### src/rtl/adc_sar_pkg.sv
// Shared types and defaults for the SAR ADC controller and the analog model wrapper.
`timescale 1ns/1ps
package adc_sar_pkg;
    localparam int ADC_SAR_N             = 12;
    localparam int ADC_SAR_SAMPLE_CYCLES = 4;

    typedef enum logic [1:0] {
        ST_IDLE   = 2'd0,
        ST_SAMPLE = 2'd1,
        ST_CONV   = 2'd2
    } sar_state_t;

    // HI: ms_clk is high and about to fall; LO: comparator result is valid.
    typedef enum logic {
        PH_HI = 1'b0,
        PH_LO = 1'b1
    } sar_phase_t;
endpackage

### src/rtl/adc_sar_ctrl_if.sv
// Start/done handshake plus analog-macro signals of the SAR controller.
// ADC_SAR_CTRL_CONTINUOUS_EN adds the 'cont' request line.
`timescale 1ns/1ps
interface adc_sar_ctrl_if #(
    parameter int N = adc_sar_pkg::ADC_SAR_N
);
    logic         start;
    logic         busy;
    logic         done;
    logic [N-1:0] data;
    logic         ms_sample;
    logic         ms_clk;
    logic [N-1:0] ms_dac;
    logic         ms_cmp;
`ifdef ADC_SAR_CTRL_CONTINUOUS_EN
    logic         cont;
`endif

    modport master (
        output start,
        output ms_cmp,
`ifdef ADC_SAR_CTRL_CONTINUOUS_EN
        output cont,
`endif
        input  busy,
        input  done,
        input  data,
        input  ms_sample,
        input  ms_clk,
        input  ms_dac
    );

    modport slave (
        input  start,
        input  ms_cmp,
`ifdef ADC_SAR_CTRL_CONTINUOUS_EN
        input  cont,
`endif
        output busy,
        output done,
        output data,
        output ms_sample,
        output ms_clk,
        output ms_dac
    );
endinterface

### src/rtl/adc_sar_ctrl.sv
// Successive-approximation controller for the SAR ADC analog macro.
// Optional back-to-back conversions with ADC_SAR_CTRL_CONTINUOUS_EN.
`timescale 1ns/1ps
module adc_sar_ctrl
    import adc_sar_pkg::*;
#(
    parameter int N             = ADC_SAR_N,
    parameter int SAMPLE_CYCLES = ADC_SAR_SAMPLE_CYCLES
) (
    input logic           clk,
    input logic           rst,
    adc_sar_ctrl_if.slave bus
);
    localparam int CW = (SAMPLE_CYCLES > 1) ? $clog2(SAMPLE_CYCLES) : 1;
    localparam int IW = (N > 1) ? $clog2(N) : 1;
    localparam logic [CW-1:0] CNT_LOAD = CW'(SAMPLE_CYCLES - 1);
    localparam logic [IW-1:0] IDX_MSB  = IW'(N - 1);

    sar_state_t    state_r;
    sar_phase_t    phase_r;
    logic [CW-1:0] cnt_r;
    logic [IW-1:0] idx_r;
    logic [N-1:0]  sar_r;
    logic          busy_r;
    logic          done_r;
    logic [N-1:0]  data_r;
    logic          sample_r;
    logic          ms_clk_r;
    logic [N-1:0]  dac_r;
    logic          cmp_bit_s;
    logic [N-1:0]  sar_next_s;

    function automatic logic [N-1:0] bit_mask(input logic [IW-1:0] idx);
        return {{(N-1){1'b0}}, 1'b1} << idx;
    endfunction

    // Resolve the comparator bit (unknown reads as 0) and fold it into the result.
    always_comb begin
        cmp_bit_s  = 1'b0;
        sar_next_s = sar_r;
        if (bus.ms_cmp === 1'b1) begin
            cmp_bit_s = 1'b1;
        end else begin
            cmp_bit_s = 1'b0;
        end
        if (cmp_bit_s) begin
            sar_next_s = sar_r | bit_mask(idx_r);
        end else begin
            sar_next_s = sar_r;
        end
    end

    // Conversion sequencer: sample window, then two clk cycles per result bit.
    always_ff @(posedge clk or posedge rst) begin
        if (rst) begin
            state_r  <= ST_IDLE;
            phase_r  <= PH_HI;
            cnt_r    <= {CW{1'b0}};
            idx_r    <= IDX_MSB;
            sar_r    <= {N{1'b0}};
            busy_r   <= 1'b0;
            done_r   <= 1'b0;
            data_r   <= {N{1'b0}};
            sample_r <= 1'b0;
            ms_clk_r <= 1'b0;
            dac_r    <= {N{1'b0}};
        end else begin
            done_r <= 1'b0;
            case (state_r)
                ST_IDLE: begin
                    if (bus.start) begin
                        state_r  <= ST_SAMPLE;
                        cnt_r    <= CNT_LOAD;
                        sample_r <= 1'b1;
                        busy_r   <= 1'b1;
                    end
                end
                ST_SAMPLE: begin
                    if (cnt_r == {CW{1'b0}}) begin
                        sample_r <= 1'b0;
                        dac_r    <= {1'b1, {(N-1){1'b0}}};
                        ms_clk_r <= 1'b1;
                        idx_r    <= IDX_MSB;
                        sar_r    <= {N{1'b0}};
                        phase_r  <= PH_HI;
                        state_r  <= ST_CONV;
                    end else begin
                        cnt_r <= cnt_r - CW'(1);
                    end
                end
                ST_CONV: begin
                    case (phase_r)
                        PH_HI: begin
                            ms_clk_r <= 1'b0;
                            phase_r  <= PH_LO;
                        end
                        PH_LO: begin
                            if (idx_r != {IW{1'b0}}) begin
                                sar_r    <= sar_next_s;
                                dac_r    <= sar_next_s | bit_mask(idx_r - IW'(1));
                                ms_clk_r <= 1'b1;
                                idx_r    <= idx_r - IW'(1);
                                phase_r  <= PH_HI;
                            end else begin
                                sar_r   <= sar_next_s;
                                data_r  <= sar_next_s;
                                done_r  <= 1'b1;
                                dac_r   <= {N{1'b0}};
                                phase_r <= PH_HI;
                                idx_r   <= IDX_MSB;
`ifdef ADC_SAR_CTRL_CONTINUOUS_EN
                                if (bus.cont) begin
                                    state_r  <= ST_SAMPLE;
                                    cnt_r    <= CNT_LOAD;
                                    sample_r <= 1'b1;
                                end else begin
                                    state_r <= ST_IDLE;
                                    busy_r  <= 1'b0;
                                end
`else
                                state_r <= ST_IDLE;
                                busy_r  <= 1'b0;
`endif
                            end
                        end
                        default: phase_r <= PH_HI;
                    endcase
                end
                default: begin
                    state_r <= ST_IDLE;
                    busy_r  <= 1'b0;
                end
            endcase
        end
    end

    assign bus.busy      = busy_r;
    assign bus.done      = done_r;
    assign bus.data      = data_r;
    assign bus.ms_sample = sample_r;
    assign bus.ms_clk    = ms_clk_r;
    assign bus.ms_dac    = dac_r;
endmodule

### src/flat_wrapper.sv
// flat-port wrapper written by rule: the top's interface ports become plain ports
module adc_sar_ctrl_flat import adc_sar_pkg::*;
#(
    parameter int N             = ADC_SAR_N,
    parameter int SAMPLE_CYCLES = ADC_SAR_SAMPLE_CYCLES
)
  (clk, rst, bus_start, bus_ms_cmp, bus_busy, bus_done, bus_data, bus_ms_sample, bus_ms_clk, bus_ms_dac);
  adc_sar_ctrl_if #(.N(N)) bus_i ();
  input logic clk;
  input logic rst;
  input wire logic [$bits(bus_i.start)-1:0] bus_start;
  input wire logic [$bits(bus_i.ms_cmp)-1:0] bus_ms_cmp;
  output wire logic [$bits(bus_i.busy)-1:0] bus_busy;
  output wire logic [$bits(bus_i.done)-1:0] bus_done;
  output wire logic [$bits(bus_i.data)-1:0] bus_data;
  output wire logic [$bits(bus_i.ms_sample)-1:0] bus_ms_sample;
  output wire logic [$bits(bus_i.ms_clk)-1:0] bus_ms_clk;
  output wire logic [$bits(bus_i.ms_dac)-1:0] bus_ms_dac;
  assign bus_i.start = bus_start;
  assign bus_i.ms_cmp = bus_ms_cmp;
  assign bus_busy = bus_i.busy;
  assign bus_done = bus_i.done;
  assign bus_data = bus_i.data;
  assign bus_ms_sample = bus_i.ms_sample;
  assign bus_ms_clk = bus_i.ms_clk;
  assign bus_ms_dac = bus_i.ms_dac;
  adc_sar_ctrl #(.N(N), .SAMPLE_CYCLES(SAMPLE_CYCLES)) u_core (.clk(clk), .rst(rst), .bus(bus_i));
endmodule
### config.mk
export PLATFORM = ihp-sg13g2
export DESIGN_NAME = adc_sar_ctrl_flat
export DESIGN_NICKNAME = d
export VERILOG_FILES = /design/src/rtl/adc_sar_pkg.sv /design/src/rtl/adc_sar_ctrl_if.sv /design/src/rtl/adc_sar_ctrl.sv /design/src/flat_wrapper.sv
export SDC_FILE = /design/constraint.sdc
export NUM_CORES = 1
export LEC_CHECK = 0
export BUFFER_PORTS_ARGS = -buffer_cell sg13g2_buf_2
export CAP_MARGIN = 20
export CORE_ASPECT_RATIO = 0.6
export CORE_UTILIZATION = 43
export DETAILED_ROUTE_END_ITERATION = 7
export GPL_ROUTABILITY_DRIVEN = 1
export GPL_TIMING_DRIVEN = 0
export HOLD_SLACK_MARGIN = 0.03
export PLACE_DENSITY = 0.74
export SLEW_MARGIN = 20
export SYNTH_ARGS = -nofsm -noshare
export SYNTH_HDL_FRONTEND = slang
export SYNTH_SLANG_ARGS = --single-unit
### constraint.sdc
create_clock -name clk -period 1.36 [get_ports clk]
set_input_delay 0.272 -clock clk [delete_from_list [all_inputs] [get_ports clk]]
set_output_delay 0.272 -clock clk [all_outputs]
set_load 0.02 [all_outputs]
==> metrics <==
status=finished clean; final wirelength=8.55 mm; Synth area leaders=dfrbpq_1 56%, a21oi_1 8.0%, o21ai_1 6.1%; Starting DRT DRC Count=163; NetSw=0.000871 W; initial antenna violation count=0; flop2flop setup slack=0.11 ns; Worst Path Required=1.47 ns; H-tree levels=3; die extent in x=roughly 160 µm; total CTS buffers=9; CTS tree=built; Avg Inst Size Synth=17.0 µm²; count leader, synth=dfrbpq_1; Cells after Synth=252; clock tree sinks=49; Die ar.=between 15000 and 20000 µm²; Min Hold Slack=0.254 ns; Tap Count=0; Achievable Freq=801 MHz; Comb power frac=19.1%; Leak Pwr=~320 nW; Clock Skews=0.00526 ns; hold buffer count at CTS=0; Clock Power Share=16.9%; via/cell ratio=around 6.3; final period utilization=91.8%; # DRC=0; critical path launch point type=flop; Worst Hold Endpoint=u_core.cnt_r[1]; CP Class=flop to flop; Yosys reg bits=49; dpl ws=-0.120 ns; CP Capture Type=flop; Post-DP HPWL=around 6.6 mm; number of inserted diodes=0; RePlAce Congestion=0.474; Max rail drop VDD=0.00676 V; Synth area leader=dfrbpq_1; Vias=2045; Area Growth Syn to Fin=15.6%; top cells by count, synth=49 x dfrbpq_1, 38 x a21oi_1, 29 x o21ai_1, 26 x nor2_1; Slew Limit Fails=0; largest net degree at the start of global routing=9; Worst Tran Pin Value=0.256 ns; Distinct cells, synth=27; chip height=about 110 µm; post-detailed-route count of antenna-violating nets=0; share of post-route cells with drive strength above 1=20.3%; Final min period=1.25 ns; Switching Share=24.7%; final-report hold violation count=0; initial core utilization=between 40% and 50%; Max Cap Viol=0; Post-Syn Nets=256; Reg2Reg Depth=7; PD cells=711 nW/µm²; CTS Root Cell=buf_4; wire per inst=roughly 26 µm; WHS Path Cells=3; most common flop cell mapped by yosys=dfrbpq_1; Net count, final=324; port bufs=31; HP Start=bus_start; Pre-antenna DRT Iters=4; max-fanout violation count=0; I/O Pins=32; CP Max Fanout=8; vias in the first global route=2137; part of the power in registers=roughly 64%; final setup violation count=0; crit path DAT=between 1 and 1.5 ns; RR Startpoint=u_core.idx_r[3]; Tot GR Track Use=6.67%; Worst-Skew Late Latency=0.24 ns; CTS Buffer Depth=2; Pint=between 0.002 and 0.003 W; register area share after synthesis=about 56%; CTS clk-pin slew, worst paths=0.05 ns; Final WS setup=0.111 ns; first-pass GRT wire length=13.5 mm; yosys synthesis warning count=1; cell area after synthesis=4280 µm²; RSZ-0062 raised after global routing=false; row count=20; Core ar.=about 9700 µm²; RR Endpoint=u_core.bus.ms_dac[2]; hold crit path type=input port to flop; Slew headroom=89.8%; top-area cell type share of the netlist area=a little under three fifths; Overflow after GRT=0
==> how the worst max path moves through the flow <==
stage	cells past startpoint	endpoint	slack, ns	startpoint
CTS	9	u_core.bus.data[0]	0.02	u_core.state_r[0]
floorplan	1	u_core.bus.busy	0.02	rst
detailed placement	8	u_core.bus.data[0]	-0.12	u_core.state_r[0]
finish	7	u_core.bus.ms_dac[2]	0.11	u_core.idx_r[3]
global route	7	u_core.bus.ms_dac[0]	0.02	u_core.state_r[0]
global placement	2	u_core.bus.done	-0.37	rst
==> cell type report <==
cell class,instances,area [µm²]
fillers,568,4740
multi-input cells,176,1650
repair buffers,57,495
plain buffers,14,161
flip-flops and latches,49,2400
inverters,13,70.8
clock buffers,9,131
clock inverters,7,38.1
==> per-stage QoR <==
stage,utilization [%],std cells,total power [W],TNS (ns),area [µm²]
after floorplan,-,252,0.00269,0,4280
after global placement,47.1,283,0.00289,-17.45,4570
after detailed placement,48.8,306,0.00294,-0.948,4730
after CTS,51.0,325,0.00353,0,4940
after global routing,51.1,325,0.00369,0,4950
final,51.1,325,0.00352,0,4950
==> cell usage in the layout (no fill, tap or decap), types with 3 or more instances in the layout <==
master    instances
nand2b_1          9
nand2_1          12
buf_1            31
nor2b_1           6
o21ai_1          29
a21oi_2           6
buf_2            34
a21o_1            6
buf_8             4
nand3_1          13
a21oi_1          38
buf_4            11
nand3b_1          3
a22oi_1           5
dfrbpq_1         49
inv_1            20
nor3_1            3
nor2_2            7
a221oi_1          3
nor2_1           26
==> logic make-up (layout without fill, tap and decap cells) <==
family | after synthesis | in the layout | share of synthesized area, %
buf+inv | 27 | 100 | 5.42
flops | 49 | 49 | 56.0
compound gates | 87 | 87 | 20.3
simple gates | 89 | 89 | 18.3
==> state kept, by name, indices dropped and copies added (netlist names), 2 cells and up <==
name	flops
u_core.bus.data	12
u_core.bus.ms_dac	12
u_core.cnt_r	2
u_core.idx_r	4
u_core.sar_r	12
u_core.state_r	2
==> power groups by stage <==
stage,registers (W),logic [W],clock network [W]
4_1_cts,0.00226,0.000664,0.000610
6_report,0.00226,0.000672,0.000594
5_1_grt,0.00227,0.000747,0.000676
3_3_place_gp,0.00229,0.000598,0
3_5_place_dp,0.00228,0.000658,0
2_1_floorplan,0.00232,0.000374,0
==> worst max-delay path: stages (launching register included) <==
cell and delay, ns:
dfrbpq_1 0.21, buf_2 0.10, buf_1 0.16, nor2b_2 0.15, buf_1 0.19, a21o_1 0.16, o21ai_1 0.07, o21ai_1 0.09
==> repair_timing <==
action | in CTS | in global routing
setup buffers | 3 | 0
pin swaps | 1 | 0
endpoints found under the setup margin | 10 | 15
resized for setup | 0 | 4
==> layer usage <==
metal	wire length, µm	track usage, %	up-vias
Metal5	0	0	-
Metal4	91	0	0
Metal3	4500	12.9	25
Metal2	3960	13.8	966
Metal1	-	-	1054
Power figures use the tool's default switching activity.
